**src/rtl/fht_adc_loader.sv**
```systemverilog
// Streams ADC samples into the four interleaved FHT input banks, starts the
// transform once a full frame is loaded and waits for it to finish.
module fht_adc_loader #(
    parameter int D_BIT = 16,
    parameter int A_BIT = 8
) (
    input  logic             iCLK,
    input  logic             iRESET,
    input  logic             iEN,
    input  logic             iVALID,
    input  logic [D_BIT-2:0] iSAMPLE,
    output logic             oREADY,
    input  logic             iFHT_RDY,
    output logic [3:0]       oWE,
    output logic [D_BIT-2:0] oDATA,
    output logic [A_BIT-1:0] oADDR_WR,
    output logic             oSTART,
    output logic             oFRAME_DONE,
    output logic [15:0]      oDROP_CNT
);

    localparam int K_BIT = A_BIT + 2;

    typedef enum logic [2:0] {
        FILL,
        LAST,
        START,
        WAIT_BUSY,
        WAIT_DONE
    } state_t;

    state_t             state_reg;
    logic [K_BIT-1:0]   k_reg;
    logic [3:0]         we_reg;
    logic [D_BIT-2:0]   data_reg;
    logic [A_BIT-1:0]   addr_reg;
    logic               start_reg;
    logic               done_reg;
    logic [15:0]        drop_reg;

    logic               ready;
    logic               accept;
    logic               drop;
    logic [3:0]         we_next;

    // Sample k lands in bank k[1:0]; the bank decode is one-hot.
    for (genvar gi = 0; gi < 4; gi++) begin : g_bank_sel
        assign we_next[gi] = (k_reg[1:0] == 2'(gi));
    end

    // Ready is gated by reset so nothing is accepted on the reset edge.
    assign ready  = (state_reg == FILL) && iEN && !iRESET;
    assign accept = iVALID && ready;
    // With capture disabled a missed sample is intentional, not a drop.
    assign drop   = iVALID && iEN && (state_reg != FILL);

    always_ff @(posedge iCLK) begin
        if (iRESET) begin
            state_reg <= FILL;
            k_reg     <= '0;
            we_reg    <= '0;
            data_reg  <= '0;
            addr_reg  <= '0;
            start_reg <= 1'b0;
            done_reg  <= 1'b0;
            drop_reg  <= '0;
        end else begin
            we_reg    <= '0;
            start_reg <= 1'b0;
            done_reg  <= 1'b0;

            if (drop && (drop_reg != 16'hFFFF)) begin
                drop_reg <= drop_reg + 16'd1;
            end

            case (state_reg)
                FILL: begin
                    if (accept) begin
                        data_reg <= iSAMPLE;
                        we_reg   <= we_next;
                        addr_reg <= k_reg[K_BIT-1:2];
                        k_reg    <= k_reg + K_BIT'(1);
                        if (k_reg == '1) begin
                            state_reg <= LAST;
                        end
                    end
                end
                LAST: begin
                    start_reg <= 1'b1;
                    state_reg <= START;
                end
                START: begin
                    state_reg <= WAIT_BUSY;
                end
                WAIT_BUSY: begin
                    if (!iFHT_RDY) begin
                        state_reg <= WAIT_DONE;
                    end
                end
                WAIT_DONE: begin
                    if (iFHT_RDY) begin
                        done_reg  <= 1'b1;
                        k_reg     <= '0;
                        state_reg <= FILL;
                    end
                end
                default: begin
                    state_reg <= FILL;
                end
            endcase
        end
    end

    assign oREADY      = ready;
    assign oWE         = we_reg;
    assign oDATA       = data_reg;
    assign oADDR_WR    = addr_reg;
    assign oSTART      = start_reg;
    assign oFRAME_DONE = done_reg;
    assign oDROP_CNT   = drop_reg;

endmodule

```
**config.mk**
```make
export PLATFORM = ihp-sg13g2
export DESIGN_NAME = fht_adc_loader
export DESIGN_NICKNAME = d
export VERILOG_FILES = /design/src/rtl/fht_adc_loader.sv
export SDC_FILE = /design/constraint.sdc
export NUM_CORES = 1
export LEC_CHECK = 0
export ABC_AREA = 1
export BUFFER_PORTS_ARGS = -buffer_cell sg13g2_buf_4
export CORE_AREA = 18 18 95 136
export CTS_BUF_LIST = sg13g2_buf_16
export CTS_CLUSTER_SIZE = 5
export DETAILED_ROUTE_END_ITERATION = 16
export DIE_AREA = 0 0 113 154
export PLACE_DENSITY = 0.86
export SLEW_MARGIN = 20
export SYNTH_ARGS = -nofsm -noshare
export SYNTH_HDL_FRONTEND = slang
export SYNTH_SLANG_ARGS = --single-unit
```
**constraint.sdc**
```tcl
create_clock -name iCLK -period 2.2 [get_ports iCLK]
set_input_delay 0.11 -clock iCLK [delete_from_list [all_inputs] [get_ports iCLK]]
set_output_delay 0.11 -clock iCLK [all_outputs]
set_load 0.02 [all_outputs]
```
**ihp-sg13g2_excerpts/config.mk**
```make
# Excerpt of ihp-sg13g2/config.mk
# A value set with ?= is a default, which the design's own settings replace.
export DONT_USE_CELLS += \
sg13g2_lgcp_1 \
sg13g2_sighold \
sg13g2_slgcp_1 \
sg13g2_dfrbp_2
export IO_PLACER_V ?= Metal2
export IO_PLACER_H ?= Metal3
export CORE_MARGIN ?= 17.5
export PLACE_DENSITY ?= 0.65
export MIN_ROUTING_LAYER    ?= Metal2
export MAX_ROUTING_LAYER    ?= Metal5
```
**ihp-sg13g2_excerpts/tech.lef**
```lef
# Excerpt of ihp-sg13g2/lef/sg13g2_tech.lef
LAYER Metal2
  TYPE ROUTING ;
  DIRECTION VERTICAL ;
  PITCH 0.48 ;
  WIDTH 0.20 ;
END Metal2
LAYER Metal3
  TYPE ROUTING ;
  DIRECTION HORIZONTAL ;
  PITCH 0.42 ;
  WIDTH 0.20 ;
END Metal3
LAYER Metal4
  TYPE ROUTING ;
  DIRECTION VERTICAL ;
  PITCH 0.48 ;
  WIDTH 0.20 ;
END Metal4
LAYER Metal5
  TYPE ROUTING ;
  DIRECTION HORIZONTAL ;
  PITCH 0.42 ;
  WIDTH 0.20 ;
END Metal5
# Excerpt of ihp-sg13g2/lef/sg13g2_stdcell.lef
SITE CoreSite
  CLASS CORE ;
  SIZE 0.48 BY 3.78 ;
END CoreSite
```
**ihp-sg13g2_excerpts/setRC.tcl**
```tcl
# Excerpt of ihp-sg13g2/setRC.tcl
# Resistance in kohm and capacitance in pF, per um of wire. Final timing uses extracted values instead.
set_layer_rc -layer Metal2 -resistance 2.53519E-03 -capacitance 1.69121E-04
set_layer_rc -layer Metal3 -resistance 1.54329E-03 -capacitance 1.82832E-04
set_layer_rc -layer Metal4 -resistance 6.31424E-04 -capacitance 1.66454E-04
set_layer_rc -layer Metal5 -resistance 6.84051E-04 -capacitance 8.57431E-05
set_wire_rc -signal -resistance 2.07259E-03 -capacitance 1.73072E-04
set_wire_rc -clock -resistance 2.48603E-03 -capacitance 1.44812E-04
```
**ihp-sg13g2_excerpts/cells.lib**
```liberty
/* An excerpt, not the whole library; the values are those that the flow read. Cells: for some kinds
   of gate, the type with the most instances after synthesis of the first run. It also covers part
   of the worst setup path after synthesis of the first run. Delay tables are given for some arcs of
   that path, cut to the rows and columns near its slews and loads. Further tables are examples,
   with their first few index points only. Other cells, attributes and tables are omitted. */
/* ihp-sg13g2/lib/sg13g2_stdcell_typ_1p20V_25C.lib */
library (sg13g2_stdcell_typ_1p20V_25C) {
  delay_model : table_lookup;
  capacitive_load_unit (1,pf);
  leakage_power_unit : "1pW";
  time_unit : "1ns";
  voltage_unit : "1V";
  nom_temperature : 25;
  nom_voltage : 1.2;
  operating_conditions (sg13g2_stdcell_typ_1p20V_25C) {
    process : 1;
    temperature : 25;
    voltage : 1.2;
  }
  power_lut_template (POWER_7x7ds1) {
    variable_1 : input_transition_time;
    variable_2 : total_output_net_capacitance;
  }
  lu_table_template (TIMING_DELAY_7x7ds1) {
    variable_1 : input_net_transition;
    variable_2 : total_output_net_capacitance;
  }
  power_lut_template (passive_POWER_7x1ds1) {
    variable_1 : input_transition_time;
  }
  cell (sg13g2_buf_4) {
    area : 14.5152;
    pin (X) {
      direction : "output";
      function : "A";
      timing () {
        related_pin : "A";
        timing_sense : positive_unate;
        timing_type : combinational;
        cell_fall (TIMING_DELAY_7x7ds1) {
          index_1 ("0.0186, 0.0966");
          index_2 ("0.001, 0.0936");
          values ( \
            "0.0624446, 0.126646", \
            "0.0998451, 0.165055" \
          );
        }
      }
    }
    pin (A) {
      direction : "input";
      capacitance : 0.00370215;
    }
  }
  cell (sg13g2_dfrbpq_1) {
    area : 48.9888;
    cell_leakage_power : 510.516;
    pin (Q) {
      direction : "output";
      function : "IQ";
      timing () {
        related_pin : "CLK";
        timing_sense : non_unate;
        timing_type : rising_edge;
        cell_rise (TIMING_DELAY_7x7ds1) {
          index_1 ("0.0186, 0.0966");
          index_2 ("0.0234, 0.039");
          values ( \
            "0.221556, 0.264872", \
            "0.259702, 0.303134" \
          );
        }
      }
    }
    pin (CLK) {
      direction : "input";
      capacitance : 0.00276968;
      internal_power () {
        rise_power (passive_POWER_7x1ds1) {
          index_1 ("0.0186, 0.0966, 0.174");
          values ( \
            "0.0110468, 0.0106605, 0.0106869" \
          );
        }
      }
    }
    pin (D) {
      direction : "input";
      capacitance : 0.00141962;
    }
    pin (RESET_B) {
      direction : "input";
      capacitance : 0.00508666;
    }
    ff (IQ,IQN) {
      clear : "RESET_B'";
      clocked_on : "CLK";
      next_state : "D";
    }
  }
  cell (sg13g2_inv_1) {
    area : 5.4432;
    cell_leakage_power : 63.0032;
    pin (Y) {
      direction : "output";
      function : "!(A)";
    }
    pin (A) {
      direction : "input";
      capacitance : 0.00286745;
    }
  }
  cell (sg13g2_nand3_1) {
    area : 9.072;
    cell_leakage_power : 87.1848;
    pin (Y) {
      direction : "output";
      function : "!(A*B*C)";
      timing () {
        related_pin : "A";
        timing_sense : negative_unate;
        timing_type : combinational;
        cell_fall (TIMING_DELAY_7x7ds1) {
          index_1 ("0.0186, 0.0966, 0.174, 0.3294");
          index_2 ("0.001, 0.0234");
          values ( \
            "0.0439296, 0.180243", \
            "0.0694206, 0.217081", \
            "0.0856332, 0.252329", \
            "0.108146, 0.311207" \
          );
        }
      }
      internal_power () {
        related_pin : "C";
        rise_power (POWER_7x7ds1) {
          index_1 ("0.0186, 0.0966, 0.174");
          index_2 ("0.001, 0.0234");
          values ( \
            "0.00232837, 0.00234017", \
            "0.00211818, 0.00223454", \
            "0.00217747, 0.0021787" \
          );
        }
      }
    }
    pin (A) {
      direction : "input";
      capacitance : 0.00287977;
    }
    pin (B) {
      direction : "input";
      capacitance : 0.00300949;
    }
    pin (C) {
      direction : "input";
      capacitance : 0.00297917;
    }
  }
  cell (sg13g2_nor2_1) {
    area : 7.2576;
    cell_leakage_power : 82.9235;
    pin (Y) {
      direction : "output";
      function : "!(A+B)";
    }
    pin (A) {
      direction : "input";
      capacitance : 0.00304068;
    }
    pin (B) {
      direction : "input";
      capacitance : 0.00291906;
    }
  }
  cell (sg13g2_nor2_2) {
    area : 10.8864;
    pin (Y) {
      direction : "output";
      function : "!(A+B)";
      timing () {
        related_pin : "B";
        timing_sense : negative_unate;
        timing_type : combinational;
        cell_rise (TIMING_DELAY_7x7ds1) {
          index_1 ("0.0186, 0.0966");
          index_2 ("0.001, 0.0234");
          values ( \
            "0.0310609, 0.0993172", \
            "0.0515849, 0.133242" \
          );
        }
      }
    }
    pin (A) {
      direction : "input";
      capacitance : 0.00580332;
    }
    pin (B) {
      direction : "input";
      capacitance : 0.00560432;
    }
  }
}
```
# Cells and area after synthesis of the first run, for the excerpt's cell types
[synth_cell_usage]
columns = ["cell_type", "count", "total_area_um2"]
rows = [
  ["dfrbpq_1", 58, 2841.4],
  ["inv_1", 49, 266.7],
  ["nand3_1", 37, 335.7],
  ["nor2_1", 29, 210.5],
  ["nor2_2", 4, 43.5],
  ["buf_4", 1, 14.5],
  ["other types (21)", 136, 1319.0],
  ["all cells", 314, 5031.3],
]

# Cell delays on the worst setup path before layout of the first run
# OpenSTA, ideal clock, no wires.
[synth_path_start]
path_type = "register to register"
launch_clk_at_ns = 0.0000
[synth_path_arcs]
columns = ["cell_type", "pins", "edge_in_out", "input_transition_ns", "fanout", "output_load_pF", "cell_delay_ns", "t_out_ns"]
rows = [
  ["dfrbpq_1", "CLK to Q", "rise to rise", 0.0000, 4, 0.0368, 0.2498, 0.2498],
  ["nand2_2", "B to Y", "rise to fall", 0.1570, 3, 0.0136, 0.1028, 0.3525],
  ["nor3_2", "C to Y", "fall to rise", 0.0747, 4, 0.0110, 0.1094, 0.4620],
  ["nand4_1", "A to Y", "rise to fall", 0.1118, 2, 0.0082, 0.1481, 0.6100],
  ["nor3_2", "C to Y", "fall to rise", 0.1370, 3, 0.0084, 0.1128, 0.7228],
  ["nand3_1", "A to Y", "rise to fall", 0.1052, 3, 0.0133, 0.1536, 0.8764],
  ["nor3_2", "C to Y", "fall to rise", 0.1413, 2, 0.0059, 0.1016, 0.9780],
  ["nand3_1", "A to Y", "rise to fall", 0.0916, 1, 0.0036, 0.0845, 1.0625],
  ["buf_4", "A to X", "fall to fall", 0.0663, 8, 0.0393, 0.1122, 1.1746],
  ["buf_16", "A to X", "fall to fall", 0.0454, 10, 0.0347, 0.0819, 1.2565],
  ["nand3_1", "A to Y", "fall to rise", 0.0234, 1, 0.0057, 0.0406, 1.2972],
  ["nand2_2", "A to Y", "rise to fall", 0.0487, 1, 0.0055, 0.0464, 1.3436],
  ["nor2_2", "B to Y", "fall to rise", 0.0344, 1, 0.0014, 0.0365, 1.3801],
]
[synth_path_end]
arrival_time_ns = 1.3801
required_time_ns = 2.0819
path_slack_ns = 0.7018

==> results of run 1 <==
## layout make-up
| cell class | instances | area share (%) |
|---|---|---|
| Inverter | 51 | 3.93 |
| Clock buffer | 17 | 10.8 |
| Timing Repair Buffer | 81 | 14.8 |
| Clock inverter | 6 | 0.457 |
| Multi-Input combinational cell | 191 | 24.4 |
| Tie cell | 58 | 5.89 |
| Sequential cell | 58 | 39.7 |
## cell usage after synthesis
cell type	instances	share of area [%]
nor2_2	4	0.87
and2_1	3	0.54
buf_1	9	1.3
nor3_1	16	2.9
o21ai_1	26	4.7
a22oi_1	1	0.22
nor3_2	5	1.6
nand2_2	6	1.3
nor4_2	1	0.43
nor2_1	29	4.2
inv_1	49	5.3
a21oi_1	16	2.9
buf_4	1	0.29
buf_2	1	0.18
xnor2_1	5	1.4
tiehi	1	0.14
a221oi_1	2	0.58
buf_16	1	0.90
buf_8	1	0.47
nor2b_1	6	1.1
nand4_1	2	0.43
nand2_1	29	4.2
nand3_1	37	6.7
inv_2	2	0.29
nand2b_1	2	0.36
a21oi_2	1	0.29
dfrbpq_1	58	56
## critical path: stages, from the launching register on
cell	delay (ps)
dfrbpq_1	240
nand2_2	100
nor3_2	130
nand4_1	190
nor3_2	150
nand3_1	210
nor3_2	120
nand3_1	180
buf_1	190
nand3_1	80
nand2_1	50
nor2_1	60
## worst max-delay path by stage
stage | depth (start not counted) | slack [ps] | to | from
2_1_floorplan | 12 | 700 | oDROP_CNT[1]$_SDFFE_PP0P_ | oDROP_CNT[1]$_SDFFE_PP0P_
4_1_cts | 11 | 400 | oDROP_CNT[4]$_SDFFE_PP0P_ | oDROP_CNT[0]$_SDFFE_PP0P_
3_5_place_dp | 11 | 410 | oDROP_CNT[4]$_SDFFE_PP0P_ | oDROP_CNT[0]$_SDFFE_PP0P_
3_3_place_gp | 11 | 550 | oDROP_CNT[6]$_SDFFE_PP0P_ | oDROP_CNT[1]$_SDFFE_PP0P_
5_1_grt | 11 | 220 | oDROP_CNT[4]$_SDFFE_PP0P_ | oDROP_CNT[0]$_SDFFE_PP0P_
6_report | 11 | 360 | oDROP_CNT[4]$_SDFFE_PP0P_ | oDROP_CNT[0]$_SDFFE_PP0P_
## cells by family (layout without fill, tap and decap cells)
logic type / after synthesis / in the layout / synth area share (%)
and+or+nand+nor: 140 / 140 / 24.6
buffers and inverters: 64 / 155 / 8.73
DFF: 58 / 58 / 56.5
AOI/OAI and AO/OA: 46 / 46 / 8.65
xor gates and xnor gates: 5 / 5 / 1.44
other: 1 / 58 / 0.144
## per-stage QoR
| stage | hold slack, ps | total power [uW] | cells | area (um2) |
|---|---|---|---|---|
| floorplan | 166 | 1520 | 371 | 5450 |
| global placement | 279 | 1570 | 439 | 6350 |
| detailed placement | 280 | 1570 | 439 | 6350 |
| CTS | 59.5 | 3090 | 462 | 7150 |
| global route | 57.1 | 3160 | 462 | 7150 |
| finish | 66.6 | 3080 | 462 | 7150 |
## power by group
group | total (uW) | switching, uW | internal [uW]
Combinational | 106 | 62.3 | 43.5
Clock | 1520 | 400 | 1120
Sequential | 1460 | 7.06 | 1450
## routing by layer
| layer | global-route usage, % | vias up | part of all wire (%) |
|---|---|---|---|
| Metal1 | - | 1300 | - |
| Metal2 | 26.3 | 1118 | 57 |
| Metal3 | 11.5 | 109 | 37 |
| Metal4 | 0.913 | 0 | 6.3 |
| Metal5 | 0 | - | 0 |
==> flow_metrics.py, run 1 <==
metrics = {
    "global_routing": {
        "grt_max_degree": 17,
        "antenna_found_initial": 0,
        "grt_pass1_vias": 2455,
        "grt_pass1_wl_um": 17300,
        "grt_overflow": 0,
        "track_usage_pct": 9.25,
    },
    "pwr": {
        "p_per_area_nw_per_um2": 431,
        "leakage_uw": 0.159,
        "vdd_drop_max_uv": 3330,
    },
    "min_path": {
        "hold_start": "iRESET",
        "holdPathStages": 2,
        "hp-class": "in2reg",
        "whs_endpoint": "oDROP_CNT[10]$_SDFFE_PP0P_",
    },
    "worst_setup_path": {
        "rr_worst_depth": 11,
        "end_kind": "flip-flop",
        "cp.required_ps": 2280,
        "crit_arrival_ps": 1920,
        "r2r_start": "oDROP_CNT[0]$_SDFFE_PP0P_",
        "worstSetupPathType": "reg2reg",
        "timing.rr.end": "oDROP_CNT[4]$_SDFFE_PP0P_",
        "crit_fanout": 8,
        "startpoint_type": "flip-flop",
        "reg2reg_slack_ps": 360,
    },
    "finish": {
        "fin_util_pct": 82.6,
        "largest_register_ff_count": 16,
        "final_common_cell": "buf_4",
        "diodes": 0,
        "multiInputGateArea_um2": 1740,
        "seq_area_um2": 2840,
        "layout_common_cells": "buf_4, dfrbpq_1, tiehi",
        "layout.nets": 478,
        "syn_to_final_growth_pct": 42.1,
        "nFillCells": 309,
        "drive_gt1_share_pct": 21.9,
    },
    "sta": {
        "finalCritPeriodShare_pct": 83.6,
        "relSlewSlack_pct": 81.9,
        "rsz0062_at_grt": "false",
        "fmax_mhz": 543,
        "slew_violations": 0,
        "fin_skew_ps": 3.19,
        "tightest_slew_ps": 454,
        "worst_slack_ps": 360,
        "setup_viol": 0,
        "drv_fanout": 1,
        "period_needed_ps": 1840,
        "tns_ps": 0,
        "hold_violations": 0,
    },
    "run_status": {
        "status": "finished, violations left",
        "violations": "fanout limit",
    },
    "synthesis": {
        "yosys_register_bits": 58,
        "yosysSeqAreaShare_pct": 56.5,
        "synthesis.instances": 314,
        "avgSynthCellArea_um2": 16.0,
        "synth_warnings": 1,
        "ys_types": 27,
        "syn_area_um2": 5030,
    },
    "cts": {
        "htreeDepth": 4,
        "cts_setup_buffers": 0,
        "clock_latency_ps": 210,
        "numClockSinks": 58,
        "clkTransAtPathRegs_ps": 20,
        "cts.repair.resized": 0,
        "cts_tree": "built",
        "root_buffer": "buf_16",
        "cts_buffers": 17,
        "cts_buffer_depth": 2,
        "cts_hold_buffers": 0,
    },
    "placement": {
        "io_buffers": 65,
        "dpl_worst_slack_ps": 414,
        "globalplace.congestion": 0.509,
        "place.detailed.hpwl_um": 7910,
    },
    "routing": {
        "wl_metal3_um": 4060,
        "drc": 0,
        "ant_nets": 0,
        "wl_metal4_um": 694,
        "vias": 2527,
        "wl_per_cell_um": 23.8,
        "drt-metal2-wl_um": 6230,
        "drt_iter0_drc": 193,
        "finalWirelength_um": 11000,
        "drt_pre_antenna_iters": 4,
        "avgViaCountPerCell": 5.47,
    },
    "floorplanning": {
        "coreArea_um2": 8650,
        "design.die.area_um2": 17400,
        "die_x_um": 113,
        "initial_utilization_pct": 58.1,
        "tap_cells": 0,
        "dieHeight_um": 154,
        "rows": 30,
        "io_pins": 66,
    },
    "run": {
        "maxCapViolations": 0,
    },
}
Power figures use the tool's default switching activity.
==> run 2, diff against run 1 <==
--- a/config.mk
+++ b/config.mk
@@ -5,14 +5,14 @@
 export SDC_FILE = /design/constraint.sdc
 export NUM_CORES = 1
 export LEC_CHECK = 0
-export ABC_AREA = 1
+export ABC_AREA = 0
 export BUFFER_PORTS_ARGS = -buffer_cell sg13g2_buf_4
-export CORE_AREA = 18 18 95 136
+export CORE_AREA = 18 18 103 148
 export CTS_BUF_LIST = sg13g2_buf_16
 export CTS_CLUSTER_SIZE = 5
 export DETAILED_ROUTE_END_ITERATION = 16
-export DIE_AREA = 0 0 113 154
-export PLACE_DENSITY = 0.86
+export DIE_AREA = 0 0 121 166
+export PLACE_DENSITY = 0.78
 export SLEW_MARGIN = 20
 export SYNTH_ARGS = -nofsm -noshare
 export SYNTH_HDL_FRONTEND = slang
==> constraint.sdc (replaced) <==
create_clock -name iCLK -period 1.6 [get_ports iCLK]
set_input_delay 0.08 -clock iCLK [delete_from_list [all_inputs] [get_ports iCLK]]
set_output_delay 0.08 -clock iCLK [all_outputs]
set_load 0.02 [all_outputs]
==> flow_metrics.py, run 2 <==
metrics = {
    "synthesis": {
        "yosysTopAreaCellShare_pct": 54.1,
        "synthesis.instances": 316,
        "ys_types": 27,
        "yosysSeqAreaShare_pct": 54.1,
        "synth_warnings": 1,
        "syn_area_um2": 5250,
        "synth_top_cells_by_area": "dfrbpq_1, nand2_1, o21ai_1, nor3_1, a21oi_1",
        "synth_area_leader_cell": "dfrbpq_1",
        "synthFlopType": "dfrbpq_1",
        "yosys-top-cells-count": "dfrbpq_1, nand2_1, o21ai_1",
        "yosys_register_bits": 58,
        "avgSynthCellArea_um2": 16.6,
    },
    "sta": {
        "setup_viol": 0,
        "drv_fanout": 1,
        "tns_ps": 0,
        "fmax_mhz": 759,
        "fin_skew_ps": 7.66,
        "relSlewSlack_pct": 86.2,
        "tightest_slew_ps": 347,
        "finalCritPeriodShare_pct": 82.3,
        "hold_violations": 0,
        "rsz0062_at_grt": "false",
        "period_needed_ps": 1320,
        "slew_violations": 0,
    },
    "pwr": {
        "fin_total_pwr_uw": 4250,
        "pwr-share-seq_pct": 47.5,
        "switchingPower_uw": 638,
        "switching_share_pct": 15.0,
        "p_per_area_nw_per_um2": 575,
        "leakage_uw": 0.273,
        "p_int_uw": 3610,
        "combPwrFrac_pct": 3.7,
        "vdd_drop_max_uv": 6850,
        "power_frac_clock_pct": 48.9,
    },
    "global_routing": {
        "track_usage_pct": 7.19,
        "grt_max_degree": 17,
        "grt_pass1_vias": 2606,
        "grt_overflow": 0,
        "antenna_found_initial": 0,
        "grt_pass1_wl_um": 16300,
    },
    "floorplanning": {
        "initial_utilization_pct": 48.4,
        "dieHeight_um": 166,
        "rows": 34,
        "design.die.area_um2": 20100,
        "io_pins": 66,
        "tap_cells": 0,
        "coreArea_um2": 10900,
        "die_x_um": 121,
    },
    "cts": {
        "cts_hold_buffers": 0,
        "numClockSinks": 58,
        "root_buffer": "buf_16",
        "htreeDepth": 4,
        "clkTransAtPathRegs_ps": 20,
        "cts_tree": "built",
        "cts.repair.resized": 0,
        "cts_buffers": 17,
        "clock_latency_ps": 210,
        "cts_buffer_depth": 2,
        "cts_setup_buffers": 0,
    },
    "worst_setup_path": {
        "worstSetupPathType": "reg2reg",
        "startpoint_type": "flip-flop",
        "slowest_delay_ps": 250,
        "crit_path_top_delay_cell": "nor4_1",
        "path_buf_inv": 2,
        "crit_family": "simple AND/OR/NAND/NOR gates",
        "end_kind": "flip-flop",
        "cp.required_ps": 1680,
        "startpoint": "state_reg[1]$_SDFFE_PP0P_",
        "crit_arrival_ps": 1390,
        "crit_fanout": 8,
        "path_cells": "nor4_1 > and2_1 > buf_2 > buf_1 > nand2_1 > o21ai_1",
        "r2r_start": "state_reg[1]$_SDFFE_PP0P_",
    },
    "placement": {
        "place.detailed.hpwl_um": 7680,
        "globalplace.congestion": 0.510,
        "io_buffers": 65,
        "placedInstanceArea_um2": 6580,
    },
    "routing": {
        "finalWirelength_um": 9750,
        "drt-metal2-wl_um": 5470,
        "drc": 0,
        "wl_metal3_um": 3940,
        "drt_pre_antenna_iters": 4,
        "vias": 2597,
        "wl_metal4_um": 338,
        "wl_per_cell_um": 20.9,
        "drt_iter0_drc": 196,
        "ant_nets": 0,
        "avgViaCountPerCell": 5.57,
    },
    "run_status": {
        "status": "finished, violations left",
        "violations": "fanout limit",
    },
    "finish": {
        "layout_common_cells": "buf_4, nand2_1, dfrbpq_1, tiehi, o21ai_1",
        "finish.instance_area_um2": 7390,
        "drive_gt1_share_pct": 18.7,
        "layout.nets": 482,
        "diodes": 0,
        "largest_register_ff_count": 16,
        "fin_util_pct": 68.0,
        "nFillCells": 519,
        "syn_to_final_growth_pct": 40.7,
        "final_common_cell": "buf_4",
    },
    "min_path": {
        "hold_start": "iFHT_RDY",
        "hp-class": "in2reg",
    },
    "run": {
        "maxCapViolations": 0,
    },
}
-- run 2: final cells by class --
type                    instances  area, um2  area share [%]
clock buffers                  17        771            10.4
clock inverters                 6       32.7           0.442
tie cells                      58        421            5.70
multi-input cells             220       2100            28.4
flip-flops and latches         58       2840            38.5
repair buffers                 92       1140            15.5
inverters                      15       81.6            1.11
-- run 2: cells by family (layout without fill, tap and decap cells) --
kind of cell | count (synthesis) | count (layout) | share of synthesized area, %
AOI/OAI and AO/OA | 57 | 57 | 10.5
buffers and inverters | 37 | 130 | 5.87
DFF | 58 | 58 | 54.1
muxes | 7 | 7 | 2.42
other | 1 | 58 | 0.138
and+or+nand+nor | 156 | 156 | 26.9
-- run 2: through the flow --
step | setup WS [ps] | hold WS, ps | instances
2_1_floorplan | 471 | 139 | 373
5_1_grt | 134 | 14.7 | 466
4_1_cts | 256 | 3.35 | 466
3_3_place_gp | 373 | 235 | 443
3_5_place_dp | 278 | 238 | 443
6_report | 283 | 23.6 | 466
-- run 2: final timing paths --
path	end	slack (ps)	depth (start not counted)
worst max-delay path	oDATA[5]$_SDFFE_PP0P_	280	6
worst min-delay path	state_reg[2]$_SDFFE_PP0P_	20	2
worst max register to register	oDATA[5]$_SDFFE_PP0P_	280	6
worst min register to register	oDATA[9]$_SDFFE_PP0P_	290	2
-- run 2: power by group through the flow --
stage	combinational, uW	sequential [uW]	clock [uW]
after floorplan	69.0	2040	0
after global placement	152	2030	0
after detailed placement	154	2030	0
after CTS	155	2020	2100
after global routing	174	2020	2170
final	156	2020	2080
-- run 2: layer usage --
metal	GRT usage, %	part of all wire [%]
Metal2	18.8	56
Metal3	10.5	40
Metal4	0.270	3.5
Metal5	0	0
==> run 3, diff against run 2 <==
--- a/config.mk
+++ b/config.mk
@@ -7,12 +7,12 @@
 export LEC_CHECK = 0
 export ABC_AREA = 0
 export BUFFER_PORTS_ARGS = -buffer_cell sg13g2_buf_4
-export CORE_AREA = 18 18 103 148
+export CORE_AREA = 18 18 99 142
 export CTS_BUF_LIST = sg13g2_buf_16
 export CTS_CLUSTER_SIZE = 5
 export DETAILED_ROUTE_END_ITERATION = 16
-export DIE_AREA = 0 0 121 166
-export PLACE_DENSITY = 0.78
+export DIE_AREA = 0 0 117 160
+export PLACE_DENSITY = 0.81
 export SLEW_MARGIN = 20
 export SYNTH_ARGS = -nofsm -noshare
 export SYNTH_HDL_FRONTEND = slang
==> constraint.sdc (replaced) <==
create_clock -name iCLK -period 1.3 [get_ports iCLK]
set_input_delay 0.065 -clock iCLK [delete_from_list [all_inputs] [get_ports iCLK]]
set_output_delay 0.065 -clock iCLK [all_outputs]
set_load 0.02 [all_outputs]
==> flow_metrics.py, run 3 (synthesis results as in run 2) <==
metrics = {
    "floorplanning": {
        "die_x_um": 117,
        "initial_utilization_pct": 53.9,
        "rows": 32,
        "dieHeight_um": 160,
        "coreArea_um2": 9750,
        "tap_cells": 0,
        "io_pins": 66,
        "design.die.area_um2": 18700,
    },
    "finish": {
        "finish.instance_area_um2": 7580,
        "layout_common_cells": "buf_4, nand2_1, dfrbpq_1, tiehi, buf_1",
        "diodes": 0,
        "layout.nets": 497,
        "drive_gt1_share_pct": 19.8,
        "syn_to_final_growth_pct": 44.3,
        "final_common_cell": "buf_4",
        "largest_register_ff_count": 16,
        "final_cells": 481,
    },
    "sta": {
        "period_needed_ps": 1190,
        "fin_skew_ps": 9.89,
        "setup_viol": 0,
        "drv_fanout": 1,
        "tns_ps": 0,
        "relSlewSlack_pct": 87.7,
        "hold_violations": 0,
        "tightest_slew_ps": 308,
        "slew_violations": 0,
        "finalCritPeriodShare_pct": 91.8,
        "fmax_mhz": 838,
    },
    "routing": {
        "drt_pre_antenna_iters": 5,
        "drc": 0,
        "finalWirelength_um": 10300,
        "drt_iter0_drc": 129,
        "avgViaCountPerCell": 5.61,
        "ant_nets": 0,
        "wl_per_cell_um": 21.4,
        "vias": 2698,
    },
    "global_routing": {
        "grt_overflow": 0,
        "grt_pass1_wl_um": 16900,
        "track_usage_pct": 8.04,
        "grt_pass1_vias": 2665,
        "grt_max_degree": 17,
        "antenna_found_initial": 0,
    },
    "worst_setup_path": {
        "worstSetupPathType": "reg2reg",
        "slowest_delay_ps": 240,
        "end_kind": "flip-flop",
        "crit_family": "simple AND/OR/NAND/NOR gates",
        "path_buf_inv": 2,
        "path_cells": "nand4_1 > buf_2 > buf_1 > nor4_2 > nor2b_1 > a221oi_1",
        "startpoint_type": "flip-flop",
        "crit_arrival_ps": 1270,
        "crit_fanout": 5,
        "cp.required_ps": 1370,
        "crit_path_top_delay_cell": "nor2b_1",
    },
    "placement": {
        "placedInstanceArea_um2": 6730,
        "place_inst": 455,
        "globalplace.congestion": 0.512,
        "io_buffers": 65,
        "place.detailed.hpwl_um": 7850,
    },
    "cts": {
        "numClockSinks": 58,
        "root_buffer": "buf_16",
        "htreeDepth": 4,
        "clock_latency_ps": 210,
        "cts_buffer_depth": 2,
        "cts_buffers": 17,
        "cts_tree": "built",
        "clkTransAtPathRegs_ps": 20,
    },
    "run_status": {
        "violations": "fanout limit",
        "status": "finished, violations left",
    },
    "run": {
        "maxCapViolations": 0,
    },
    "pwr": {
        "fin_total_pwr_uw": 5240,
        "p_per_area_nw_per_um2": 692,
        "vdd_drop_max_uv": 5290,
        "leakage_uw": 0.196,
    },
    "min_path": {
        "hp-class": "in2reg",
    },
}
[run 3: final cells by class]
cell class / count / area, um2
Clock buffer: 17 / 771
Clock inverter: 6 / 32.7
Fill cell: 419 / 2170
Inverter: 15 / 81.6
Multi-Input combinational cell: 220 / 2110
Sequential cell: 58 / 2840
Tie cell: 58 / 421
Timing Repair Buffer: 107 / 1320
[run 3: path summary, 6_finish.rpt]
check / from / endpoint / slack, ps / cells past startpoint
setup / recovery: oDROP_CNT[1]$_SDFFE_PP0P_ / oDROP_CNT[8]$_SDFFE_PP0P_ / 110 / 6
setup reg to reg: oDROP_CNT[1]$_SDFFE_PP0P_ / oDROP_CNT[8]$_SDFFE_PP0P_ / 110 / 6
hold reg to reg: oDATA[6]$_SDFFE_PP0P_ / oDATA[6]$_SDFFE_PP0P_ / 290 / 2
hold / removal: iFHT_RDY / state_reg[2]$_SDFFE_PP0P_ / 10 / 2
[run 3: routing by layer]
layer	vias to the layer above	global-route usage, %	wire (um)
Metal2	1166	22.0	5740
Metal1	1425	-	-
Metal4	0	0.328	567
Metal3	107	11.3	3990
Metal5	-	0	0
[run 3: where the power goes]
group	internal, uW	total [uW]	switching, uW
combinational	91.1	204	113
sequential	2470	2480	16.2
clock	1890	2560	664
total	4450	5240	792
[run 3: repair_timing]
item                                   CTS  global route
setup buffers                            0             2
endpoints found under the hold margin    0             1
setup endpoints to repair                0            11
gates resized for setup                  0             2
hold buffers                             0             1
[run 3: stage by stage]
stage | worst slack (ps) | utilization (%) | hold WS [ps]
3_5_place_dp | 38.3 | 69.0 | 222
6_report | 106 | 77.7 | 14.2
3_3_place_gp | 64.6 | 69.0 | 223
4_1_cts | 47.8 | 77.2 | 6.56
5_1_grt | -30.2 | 77.7 | 10.0
2_1_floorplan | 171 | - | 124
